===== config.mk =====
export PLATFORM = asap7
export DESIGN_NAME = lsu_mem_port_flat
export DESIGN_NICKNAME = d
export VERILOG_FILES = /design/src/rtl/lsu_mem_port_if.sv /design/src/rtl/lsu_mem_port.sv /design/src/flat_wrapper.sv
export SDC_FILE = /design/constraint.sdc
export NUM_CORES = 1
export LEC_CHECK = 0
export ABC_AREA = 1
export BUFFER_PORTS_ARGS = -buffer_cell BUFx2_ASAP7_75t_R
export CELL_PAD_IN_SITES_DETAIL_PLACEMENT = 0
export CELL_PAD_IN_SITES_GLOBAL_PLACEMENT = 1
export CORE_MARGIN = 1.5
export CORE_UTILIZATION = 44
export CORNER = BC
export DETAILED_ROUTE_END_ITERATION = 6
export PLACE_DENSITY_LB_ADDON = 0.25
export SETUP_SLACK_MARGIN = 5.0
export SKIP_CTS_REPAIR_TIMING = 1
export SLEW_MARGIN = 20
export SYNTH_ARGS = -nofsm -noshare
export SYNTH_HDL_FRONTEND = slang
export SYNTH_SLANG_ARGS = --single-unit

===== constraint.sdc =====
# times in ps, capacitances in fF
create_clock -name clk -period 371 [get_ports clk]
set_input_delay 18.55 -clock clk [delete_from_list [all_inputs] [get_ports clk]]
set_output_delay 18.55 -clock clk [all_outputs]
set_load 1 [all_outputs]

===== src/rtl/lsu_mem_port_if.sv =====
// Bus bundle for lsu_mem_port: LSU request/response handshakes plus the memory-model access port.
// slave = the lsu_mem_port view; master = the surrounding LSU stage and memory model.
interface lsu_mem_port_if #(
  parameter int unsigned ADDR_W = 32,
  parameter int unsigned DATA_W = 64
);
  logic              req_valid;
  logic              req_ready;
  logic              req_wen;
  logic [ADDR_W-1:0] req_addr;
  logic [DATA_W-1:0] req_wdata;
  logic [1:0]        req_size;
  logic              req_signed;

  logic              resp_valid;
  logic              resp_ready;
  logic [DATA_W-1:0] resp_rdata;
  logic              resp_err;

  logic                mem_valid;
  logic                mem_wen;
  logic [ADDR_W-1:0]   mem_raddr;
  logic [ADDR_W-1:0]   mem_waddr;
  logic [DATA_W-1:0]   mem_wdata;
  logic [DATA_W/8-1:0] mem_wmask;
  logic [DATA_W-1:0]   mem_rdata;

  modport slave (
    input  req_valid, req_wen, req_addr, req_wdata, req_size, req_signed,
    output req_ready,
    output resp_valid, resp_rdata, resp_err,
    input  resp_ready,
    output mem_valid, mem_wen, mem_raddr, mem_waddr, mem_wdata, mem_wmask,
    input  mem_rdata
  );

  modport master (
    output req_valid, req_wen, req_addr, req_wdata, req_size, req_signed,
    input  req_ready,
    input  resp_valid, resp_rdata, resp_err,
    output resp_ready,
    input  mem_valid, mem_wen, mem_raddr, mem_waddr, mem_wdata, mem_wmask,
    output mem_rdata
  );
endinterface


===== src/rtl/lsu_mem_port.sv =====
// Single-outstanding load/store front-end for the memory model: align, lane-shift, extend.
// Optional LSU_MISALIGN_CHECK_EN: misaligned requests skip memory and return resp_err = 1.
module lsu_mem_port #(
  parameter int unsigned ADDR_W = 32,
  parameter int unsigned DATA_W = 64
) (
  input logic           clk,
  input logic           rst,
  lsu_mem_port_if.slave bus
);
  localparam int unsigned MASK_W = DATA_W / 8;

  typedef enum logic [1:0] {
    S_IDLE,
    S_ISSUE,
    S_CAPT,
    S_RESP
  } state_e;

  state_e r_state;
  state_e w_next;

  logic              r_wen;
  logic              r_signed;
  logic [1:0]        r_size;
  logic [2:0]        r_off;
  logic [ADDR_W-1:0] r_mem_addr;
  logic [DATA_W-1:0] r_mem_wdata;
  logic [MASK_W-1:0] r_mem_wmask;
  logic [DATA_W-1:0] r_rdata;

  logic              w_accept;
  logic              w_to_err;
  logic [MASK_W-1:0] w_base_mask;
  logic [DATA_W-1:0] w_rd_shift;

  function automatic logic [DATA_W-1:0] f_extend(input logic [DATA_W-1:0] d,
                                                 input logic [1:0] size,
                                                 input logic sgn);
    logic [DATA_W-1:0] res;
    res = d;
    case (size)
      2'd0:    res = {{(DATA_W-8){sgn & d[7]}}, d[7:0]};
      2'd1:    res = {{(DATA_W-16){sgn & d[15]}}, d[15:0]};
      2'd2:    res = {{(DATA_W-32){sgn & d[31]}}, d[31:0]};
      default: res = d;
    endcase
    return res;
  endfunction

`ifdef LSU_MISALIGN_CHECK_EN
  logic w_misaligned;
  logic r_err;

  always_comb begin
    w_misaligned = 1'b0;
    case (bus.req_size)
      2'd0:    w_misaligned = 1'b0;
      2'd1:    w_misaligned = bus.req_addr[0];
      2'd2:    w_misaligned = |bus.req_addr[1:0];
      default: w_misaligned = |bus.req_addr[2:0];
    endcase
  end

  assign w_to_err = w_misaligned;

  always_ff @(posedge clk) begin
    if (rst) begin
      r_err <= 1'b0;
    end else if (w_accept) begin
      r_err <= w_to_err;
    end
  end

  assign bus.resp_err = r_err;
`else
  assign w_to_err     = 1'b0;
  assign bus.resp_err = 1'b0;
`endif

  assign w_accept = (r_state == S_IDLE) && bus.req_valid;

  always_comb begin
    w_base_mask = MASK_W'(8'hFF);
    case (bus.req_size)
      2'd0:    w_base_mask = MASK_W'(8'h01);
      2'd1:    w_base_mask = MASK_W'(8'h03);
      2'd2:    w_base_mask = MASK_W'(8'h0F);
      default: w_base_mask = MASK_W'(8'hFF);
    endcase
  end

  // Upper bytes shift in as zero, so misaligned loads see zero-filled lanes before extension.
  assign w_rd_shift = bus.mem_rdata >> {r_off, 3'b000};

  always_ff @(posedge clk) begin
    if (rst) begin
      r_state <= S_IDLE;
    end else begin
      r_state <= w_next;
    end
  end

  always_comb begin
    w_next = r_state;
    case (r_state)
      S_IDLE:  if (bus.req_valid) w_next = w_to_err ? S_RESP : S_ISSUE;
      S_ISSUE: w_next = S_CAPT;
      S_CAPT:  w_next = S_RESP;
      S_RESP:  if (bus.resp_ready) w_next = S_IDLE;
      default: w_next = S_IDLE;
    endcase
  end

  always_ff @(posedge clk) begin
    if (rst) begin
      r_wen       <= 1'b0;
      r_signed    <= 1'b0;
      r_size      <= '0;
      r_off       <= '0;
      r_mem_addr  <= '0;
      r_mem_wdata <= '0;
      r_mem_wmask <= '0;
      r_rdata     <= '0;
    end else begin
      if (w_accept) begin
        r_wen    <= bus.req_wen;
        r_signed <= bus.req_signed;
        r_size   <= bus.req_size;
        r_off    <= bus.req_addr[2:0];
        if (w_to_err) begin
          r_rdata <= '0;
        end else begin
          r_mem_addr  <= {bus.req_addr[ADDR_W-1:3], 3'b000};
          r_mem_wdata <= bus.req_wdata << {bus.req_addr[2:0], 3'b000};
          r_mem_wmask <= w_base_mask << bus.req_addr[2:0];
        end
      end
      if (r_state == S_CAPT) begin
        r_rdata <= r_wen ? '0 : f_extend(w_rd_shift, r_size, r_signed);
      end
    end
  end

  // The strobe is gated by rst directly so a reset in ISSUE never reaches memory.
  assign bus.mem_valid  = (r_state == S_ISSUE) && !rst;
  assign bus.mem_wen    = (r_state == S_ISSUE) && !rst && r_wen;
  assign bus.mem_raddr  = r_mem_addr;
  assign bus.mem_waddr  = r_mem_addr;
  assign bus.mem_wdata  = r_mem_wdata;
  assign bus.mem_wmask  = r_mem_wmask;

  assign bus.req_ready  = (r_state == S_IDLE);
  assign bus.resp_valid = (r_state == S_RESP);
  assign bus.resp_rdata = r_rdata;
endmodule


===== src/flat_wrapper.sv =====
// flat-port wrapper written by rule: the top's interface ports become plain ports
module lsu_mem_port_flat 
#(
  parameter int unsigned ADDR_W = 32,
  parameter int unsigned DATA_W = 64
)
  (clk, rst, bus_req_valid, bus_req_wen, bus_req_addr, bus_req_wdata, bus_req_size, bus_req_signed, bus_req_ready, bus_resp_valid, bus_resp_rdata, bus_resp_err, bus_resp_ready, bus_mem_valid, bus_mem_wen, bus_mem_raddr, bus_mem_waddr, bus_mem_wdata, bus_mem_wmask, bus_mem_rdata);
  lsu_mem_port_if #(.ADDR_W(ADDR_W), .DATA_W(DATA_W)) bus_i ();
  input logic clk;
  input logic rst;
  input wire logic [$bits(bus_i.req_valid)-1:0] bus_req_valid;
  input wire logic [$bits(bus_i.req_wen)-1:0] bus_req_wen;
  input wire logic [$bits(bus_i.req_addr)-1:0] bus_req_addr;
  input wire logic [$bits(bus_i.req_wdata)-1:0] bus_req_wdata;
  input wire logic [$bits(bus_i.req_size)-1:0] bus_req_size;
  input wire logic [$bits(bus_i.req_signed)-1:0] bus_req_signed;
  output wire logic [$bits(bus_i.req_ready)-1:0] bus_req_ready;
  output wire logic [$bits(bus_i.resp_valid)-1:0] bus_resp_valid;
  output wire logic [$bits(bus_i.resp_rdata)-1:0] bus_resp_rdata;
  output wire logic [$bits(bus_i.resp_err)-1:0] bus_resp_err;
  input wire logic [$bits(bus_i.resp_ready)-1:0] bus_resp_ready;
  output wire logic [$bits(bus_i.mem_valid)-1:0] bus_mem_valid;
  output wire logic [$bits(bus_i.mem_wen)-1:0] bus_mem_wen;
  output wire logic [$bits(bus_i.mem_raddr)-1:0] bus_mem_raddr;
  output wire logic [$bits(bus_i.mem_waddr)-1:0] bus_mem_waddr;
  output wire logic [$bits(bus_i.mem_wdata)-1:0] bus_mem_wdata;
  output wire logic [$bits(bus_i.mem_wmask)-1:0] bus_mem_wmask;
  input wire logic [$bits(bus_i.mem_rdata)-1:0] bus_mem_rdata;
  assign bus_i.req_valid = bus_req_valid;
  assign bus_i.req_wen = bus_req_wen;
  assign bus_i.req_addr = bus_req_addr;
  assign bus_i.req_wdata = bus_req_wdata;
  assign bus_i.req_size = bus_req_size;
  assign bus_i.req_signed = bus_req_signed;
  assign bus_req_ready = bus_i.req_ready;
  assign bus_resp_valid = bus_i.resp_valid;
  assign bus_resp_rdata = bus_i.resp_rdata;
  assign bus_resp_err = bus_i.resp_err;
  assign bus_i.resp_ready = bus_resp_ready;
  assign bus_mem_valid = bus_i.mem_valid;
  assign bus_mem_wen = bus_i.mem_wen;
  assign bus_mem_raddr = bus_i.mem_raddr;
  assign bus_mem_waddr = bus_i.mem_waddr;
  assign bus_mem_wdata = bus_i.mem_wdata;
  assign bus_mem_wmask = bus_i.mem_wmask;
  assign bus_i.mem_rdata = bus_mem_rdata;
  lsu_mem_port #(.ADDR_W(ADDR_W), .DATA_W(DATA_W)) u_core (.clk(clk), .rst(rst), .bus(bus_i));
endmodule

==> results by group, run 1 <==
STA
  – Final setup TNS: 0 ps
  – Final Slew Violations: 0
  – Final setup vio count: 0
  – RSZ-0062 raised after global routing: no
  – Final Skew: 4.20 ps
  – Final Hold Vio Count: 0
  – FMAX: 3.23 GHz
  – Final Cycle Share: 83.5%
  – Rel. slew slack: 42.5%
  – Worst Tran Pin Value: 184 ps
  – Minimum clock period: 310 ps

Setup path
  – Worst Setup Start Kind: register
  – Slowest-stage cell, CP: DFFHQNx2
  – Crit path largest cell delay: 63 ps
  – Worst Path Max Fanout: 32
  – Buffers & Inverters on Critical Path: 2
  – Worst EP arrival: 360 ps
  – CP endpoint kind: register
  – CP Cell Sequence: INVx3, BUFx3, NOR2x1, NOR2x1, OAI21x1, AOI21x1, NOR2x2, NAND2x2, OAI21x1, AOI21x1
  – Top delay family on crit path: simple AND/OR/NAND/NOR gates
  – Critical Path RT: 421 ps
  – WS Path Type: reg -> reg

Global routing
  – Grt total ovfl: 0
  – First-pass GRT wire length: 7490 µm
  – Largest net degree at the start of global routing: 85
  – Vias in the first global route: 12,800
  – Global Route Usage Sum: 11.8%

Finish
  – Most frequent cells in the layout: BUFx2 (602), INVx1 (223), DFFHQNx1 (172)
  – Leading cell type in the layout, fill and taps excluded: BUFx2
  – Layout Cells excl Fill: 2,186
  – N_diodes: 0
  – Fillers: 2,126
  – Area Growth Syn to Fin: 26.7%
  – Final nets: 2,197
  – Layout cell share with drive strength beyond 1: 45.7%

Clocking
  – H-tree Lvls: 4
  – TritonCTS buffer count: 17
  – CTS Sinks: 174
  – Root Buffer: BUFx4
  – Clock Path Buffers: 2
  – CTS tree: done
  – Clock latency on the worst-skew pair: 66 ps
  – CTS clk-pin slew, worst paths: 14 ps

Synth
  – Unique cell type count in the Yosys netlist: 30
  – Syn Area/Cell: 0.112 µm²
  – Synth top area share: 29.7%
  – Leading area contributor after synthesis: DFFHQNx1
  – YS warnings: 1
  – Synth top area cells: DFFHQNx1 (30%), AOI21x1 (8.7%), AO21x1 (8.4%)
  – Yosys reg bits: 174
  – Post-Synthesis Cells: 1,533
  – Post-synthesis sequential area ratio: 29.7%
  – Synth Cell Area: 171 µm²

Die
  – Die H: 22.7 µm
  – Die area: 516 µm²
  – Die width: 22.7 µm
  – Initial core utilization: 44.8%
  – Rows: 72
  – Core Footprint: 382 µm²
  – # IOs: 373

Placement
  – Post-detail-place hpwl: 4020 µm
  – I/O Buffers: 365
  – RePlAce Congestion: 0.590
  – Placed insts: 1,916

Drt
  – Average wire per standard cell: 2.44 µm
  – Via count: 15,300
  – Vias per inst: 6.98
  – Drt drc: 0
  – Pre-antenna DRT Iters: 4
  – Post-route ant nets: 0
  – Drt total wl: 5330 µm
  – First DRT Iteration DRCs: 255

Power and ir drop
  – VDD IR max: 4240 µV
  – Power per cell area: 10,800 nW/µm²
  – P_leak: 133 nW

Run
  – Max_cap viols: 0

Status
  – Status: finished clean

Worst hold path
  – Worst min path class: in -> reg
-- routing by layer --
| layer | global-route usage (%) | routed length [µm] |
|---|---|---|
| M4 | 5.07 | 552 |
| M3 | 23.8 | 2650 |
| M2 | 24.2 | 1860 |
| M6 | 0 | 0 |
| M7 | 0 | 0 |
| M5 | 4.77 | 274 |
-- cell families (layout without fill, tap and decap cells) --
| family | after synthesis | in the layout | synth area share [%] |
|---|---|---|---|
| AOI/OAI and AO/OA | 599 | 599 | 38.2 |
| buffers and inverters | 384 | 887 | 12.8 |
| and+or+nand+nor | 375 | 375 | 19.3 |
| DFF | 174 | 174 | 29.7 |
| other | 1 | 7 | 0.0256 |
-- Yosys cell counts --
| master | n |
|---|---|
| INVx1 | 226 |
| OR2x2 | 3 |
| AOI211x1 | 3 |
| AO21x1 | 165 |
| AO221x1 | 4 |
| NAND3x1 | 2 |
| AOI21x1 | 127 |
| AOI221x1 | 9 |
| AND3x1 | 24 |
| BUFx6f | 5 |
| BUFx3 | 6 |
| INVx3 | 1 |
| AND2x2 | 124 |
| AO32x1 | 8 |
| DFFHQNx1 | 174 |
| OAI21x1 | 88 |
| TIELOx1 | 1 |
| BUFx2 | 145 |
| NAND2x2 | 1 |
| OA211x2 | 11 |
| AO22x1 | 41 |
| OAI22x1 | 12 |
| OA21x2 | 126 |
| OA22x2 | 1 |
| NOR2x2 | 1 |
| NAND2x1 | 122 |
| AOI22x1 | 4 |
| INVx2 | 1 |
| NOR2x1 | 95 |
| OR3x1 | 3 |
-- layout make-up --
type	instances	area, µm²	share of cell area (%)
multi-input combinational	974	98.5	45.4
timing repair buffer	627	46.4	21.4
clock buffer	22	4.71	2.17
tap	144	4.20	1.94
inverter	228	10.1	4.64
tie	7	0.306	0.141
clock inverter	10	1.88	0.868
sequential	174	50.8	23.4
-- report_power, final --
group	total, W	internal [W]	leakage (nW)	switching [W]
Clock	0.000692	0.000379	5.35	0.000312
Sequential	0.000811	0.000785	28.5	0.0000256
Combinational	0.000832	0.000380	99.4	0.000451
Total	0.00233	0.00154	133	0.000789
-- tightest hold or removal path: cells and delay by family --
family / cells / cell delay (ps)
simple gates: 2 / 16
buf+inv: 1 / 11
compound gates: 4 / 33
-- per-stage QoR --
stage / hold slack [ps] / utilization (%) / setup slack, ps / power (W) / cell area [µm²]
after floorplan: 24.1 / - / 141 / 0.00144 / 171
after global placement: 35.7 / 50.5 / 77.7 / 0.00159 / 193
after detailed placement: 35.8 / 50.5 / 76.4 / 0.00159 / 193
after CTS: -37.6 / 52.2 / 70.2 / 0.00227 / 199
after global routing: 0.164 / 56.7 / 49.6 / 0.00240 / 217
final: 2.81 / 56.7 / 61.1 / 0.00233 / 217
-- sequential cells by signal, summed over array words and instances (netlist names) --
name,flops
u_core.bus.mem_wdata,64
u_core.bus.resp_rdata,64
u_core.bus.mem_raddr,29
u_core.bus.mem_wmask,8
u_core.r_off,3
u_core.r_size,2
u_core.r_state,2
u_core.r_signed,1
u_core.r_wen,1
-- final timing paths --
kind | end | startpoint | depth (start not counted) | slack, ps
setup / recovery | u_core.bus.resp_rdata[32]$_SDFFE_PP0P_ | u_core.r_off[0]$_SDFFE_PP0P_ | 10 | 61
setup reg to reg | u_core.bus.resp_rdata[32]$_SDFFE_PP0P_ | u_core.r_off[0]$_SDFFE_PP0P_ | 10 | 61
hold reg to reg | u_core.bus.mem_wdata[36]$_SDFFE_PP0P_ | u_core.bus.mem_wdata[36]$_SDFFE_PP0P_ | 1 | 43
hold / removal | u_core.bus.resp_rdata[17]$_SDFFE_PP0P_ | bus_mem_rdata[33] | 7 | 3
Power figures use the tool's default switching activity.
==> run 2, diff against run 1 <==
--- a/config.mk
+++ b/config.mk
@@ -5,12 +5,12 @@
 export SDC_FILE = /design/constraint.sdc
 export NUM_CORES = 1
 export LEC_CHECK = 0
-export ABC_AREA = 1
+export ABC_AREA = 0
 export BUFFER_PORTS_ARGS = -buffer_cell BUFx2_ASAP7_75t_R
 export CELL_PAD_IN_SITES_DETAIL_PLACEMENT = 0
 export CELL_PAD_IN_SITES_GLOBAL_PLACEMENT = 1
 export CORE_MARGIN = 1.5
-export CORE_UTILIZATION = 44
+export CORE_UTILIZATION = 37
 export CORNER = BC
 export DETAILED_ROUTE_END_ITERATION = 6
 export PLACE_DENSITY_LB_ADDON = 0.25
==> constraint.sdc (replaced) <==
# times in ps, capacitances in fF
create_clock -name clk -period 250 [get_ports clk]
set_input_delay 12.5 -clock clk [delete_from_list [all_inputs] [get_ports clk]]
set_output_delay 12.5 -clock clk [all_outputs]
set_load 1 [all_outputs]
==> run 2 against run 1 <==
Net effect: clock power grew 85%; routed wire length is 12% higher; worst setup slack lost 53 ps; sequential share of layout area shrank 0.50 points; synthesized cell count shrank 3.8%; area after synthesis up 1.5%; clock skew up 1.2 ps; largest power group is now the clock network.
==> results by group, run 2 <==
Setup path
  – Slowest-stage cell, CP: DFFHQNx2
  – CP Cell Sequence: BUFx6f, BUFx6f, NAND2x1, OA211x2, OA21x2, AO221x1, AO21x1, AOI21x1
  – Critical Path RT: 297 ps
  – R2R Setup Slk: 8 ps
  – Worst Path Max Fanout: 33
  – CP endpoint kind: register
  – Worst-case reg-to-reg path depth: 8
  – Worst EP arrival: 289 ps
  – FF-to-FF End: u_core.bus.resp_rdata[14]$_SDFFE_PP0P_
  – Worst r2r src: u_core.r_off[1]$_SDFFE_PP0P_
  – WS Path Type: reg -> reg
  – Top delay family on crit path: compound AO/OA/AOI/OAI gates
  – Top cell by count, worst path: BUFx6f
  – Buffers & Inverters on Critical Path: 2
  – Crit path largest cell delay: 56 ps
  – Worst Setup Start Kind: register

STA
  – Final Slew Violations: 0
  – Final Cycle Share: 96.7%
  – RSZ-0062 raised after global routing: yes
  – Final setup vio count: 0
  – Rel. slew slack: 51.5%
  – FMAX: 4.14 GHz
  – Final Skew: 5.44 ps
  – Minimum clock period: 242 ps
  – Final setup TNS: 0 ps
  – Worst Tran Pin Value: 155 ps
  – Final Hold Vio Count: 0

Synth
  – Post-synth ARST share: 0%
  – YS warnings: 1
  – Unique cell type count in the Yosys netlist: 36
  – Yosys reg bits: 174
  – Synth Cell Area: 174 µm²
  – Main synth FF type: DFFHQNx1
  – Synth top area cells: DFFHQNx1 (29%), OA211x2 (11%), BUFx2 (6.5%)
  – Top-count cell post-synth: INVx1
  – Post-synthesis sequential area ratio: 29.2%
  – Syn Area/Cell: 0.118 µm²
  – Post-Synthesis Cells: 1,475
  – Synth top area share: 29.2%
  – Synth top cells by count: INVx1 (229), DFFHQNx1 (174), OA211x2 (166)
  – Leading area contributor after synthesis: DFFHQNx1

Power and ir drop
  – Pint: 0.00240 W
  – P_leak: 138 nW
  – Sequential Power Share: 32.9%
  – Psw: 0.00121 W
  – Combinational group share of total power: 31.6%
  – Clk pwr share: 35.6%
  – Power per cell area: 16,300 nW/µm²
  – Total power: 0.00360 W
  – Switching Share: 33.5%
  – VDD IR max: 11,600 µV

Finish
  – Area occupied by registers: 50.8 µm²
  – Layout Cells excl Fill: 2,118
  – Area Growth Syn to Fin: 27.6%
  – N_diodes: 0
  – Layout cell share with drive strength beyond 1: 54.2%
  – Most frequent cells in the layout: BUFx2 (563), INVx1 (228), DFFHQNx1 (172)
  – Final Cell Area: 221 µm²
  – Final nets: 2,115
  – Fillers: 2,507
  – Leading cell type in the layout, fill and taps excluded: BUFx2
  – Multi-input gate area: 99.5 µm²

Drt
  – M3 routed WL: 2660 µm
  – Via count: 16,000
  – Average wire per standard cell: 2.82 µm
  – Post-route M2 wirelength: 2390 µm
  – M4 wire len: 641 µm
  – Drt total wl: 5970 µm
  – Pre-antenna DRT Iters: 4
  – Post-route ant nets: 0
  – Drt drc: 0
  – First DRT Iteration DRCs: 293
  – Vias per inst: 7.55

Die
  – Initial core utilization: 37.7%
  – Die area: 608 µm²
  – Die width: 24.7 µm
  – # IOs: 373
  – Core Footprint: 461 µm²
  – Rows: 79
  – Die H: 24.7 µm

Clocking
  – TritonCTS buffer count: 17
  – CTS Sinks: 174
  – Clock Path Buffers: 2
  – H-tree Lvls: 4
  – CTS clk-pin slew, worst paths: 13 ps
  – Clock latency on the worst-skew pair: 62 ps
  – CTS tree: done
  – Root Buffer: BUFx8

Worst hold path
  – Hold path cells: 5
  – HP Start: bus_req_wdata[7]
  – Worst min path class: in -> reg
  – WHS Endpoint: u_core.bus.mem_wdata[39]$_SDFFE_PP0P_

Placement
  – Placed insts: 1,887
  – Post-DP Area: 198 µm²
  – RePlAce Congestion: 0.579
  – Post-detail-place hpwl: 4460 µm
  – I/O Buffers: 365

Global routing
  – Grt peak-use layer: M2
  – GRT M2 Usage: 26.6%
  – Global Route Usage Sum: 11.1%
  – Largest net degree at the start of global routing: 90
  – M3 usage: 19.7%
  – First-pass GRT wire length: 8370 µm
  – Grt total ovfl: 0
  – M4 GRT Util: 4.32%
  – Vias in the first global route: 13,200

Status
  – Status: finished clean

Run
  – Max_cap viols: 0
## run 2: changes by cell type in the layout (fill, tap and decap cells not counted), sizes merged, moves of 16 or more
cell	previous run	this run
NAND2	123	104
AND2	124	98
NOR2	96	16
OAI22	12	28
AOI21	127	48
OR2	3	60
OR3	3	24
AOI22	4	31
OA21	126	53
AO21	165	103
OAI21	88	20
AO22	41	17
OA211	11	166
AOI211	3	49
## run 2: worst max path at each step
stage | startpoint | slack (ps) | to | cells past startpoint
5_1_grt | u_core.r_off[0]$_SDFFE_PP0P_ | 4 | u_core.bus.resp_rdata[35]$_SDFFE_PP0P_ | 8
4_1_cts | u_core.r_off[0]$_SDFFE_PP0P_ | 19 | u_core.bus.resp_rdata[56]$_SDFFE_PP0P_ | 8
6_report | u_core.r_off[1]$_SDFFE_PP0P_ | 8 | u_core.bus.resp_rdata[14]$_SDFFE_PP0P_ | 8
2_1_floorplan | u_core.r_off[0]$_SDFFE_PP0P_ | 35 | u_core.bus.resp_rdata[22]$_SDFFE_PP0P_ | 9
3_3_place_gp | u_core.r_off[0]$_SDFFE_PP0P_ | 18 | u_core.bus.resp_rdata[32]$_SDFFE_PP0P_ | 8
3_5_place_dp | u_core.r_off[1]$_SDFFE_PP0P_ | 19 | u_core.bus.resp_rdata[32]$_SDFFE_PP0P_ | 7
## run 2: per-stage QoR
stage / worst slack [ps] / utilization, % / hold slack (ps)
detailed placement: 18.6 / 43.0 / 33.6
finish: 8.26 / 48.1 / 1.92
global placement: 18.1 / 43.0 / 33.5
CTS: 18.9 / 44.9 / -36.0
floorplan: 34.7 / - / 15.5
global route: 4.38 / 48.1 / 0.0540
## run 2: routing by layer
metal	share of wire (%)	vias to the layer above
M1	-	5995
M2	40	8647
M3	45	1100
M4	11	247
M5	4.7	4
M6	0	0
M7	0	-
## run 2: worst register-to-register path, stage by stage (launching register included)
cell	delay, ps
DFFHQNx2	56
BUFx6f	29
BUFx6f	35
NAND2x1	12
OA211x2	28
OA21x2	18
AO221x1	22
AO21x1	18
AOI21x1	10
## run 2: cell type report
type | count | share of cell area (%)
flip-flops and latches | 174 | 22.9
clock buffers | 17 | 2.40
inverters | 232 | 4.61
clock inverters | 15 | 1.63
repair buffers | 618 | 21.3
multi-input cells | 897 | 44.9
well taps | 158 | 2.08
tie cells | 7 | 0.138
## run 2: cell families (layout without fill, tap and decap cells)
family	Yosys count	count (layout)	synth area share, %
flip-flops	174	174	29.2
AND/OR/NAND/NOR	323	323	16.4
other	1	7	0.0252
AO/OA/AOI/OAI	574	574	40.9
buffers and inverters	403	882	13.4
## run 2: power groups by stage
stage,logic [W],registers [W],clock network [W]
2_1_floorplan,0.000810,0.00121,0
3_3_place_gp,0.00105,0.00122,0
3_5_place_dp,0.00105,0.00122,0
4_1_cts,0.00105,0.00118,0.00129
5_1_grt,0.00119,0.00119,0.00133
6_report,0.00114,0.00118,0.00128
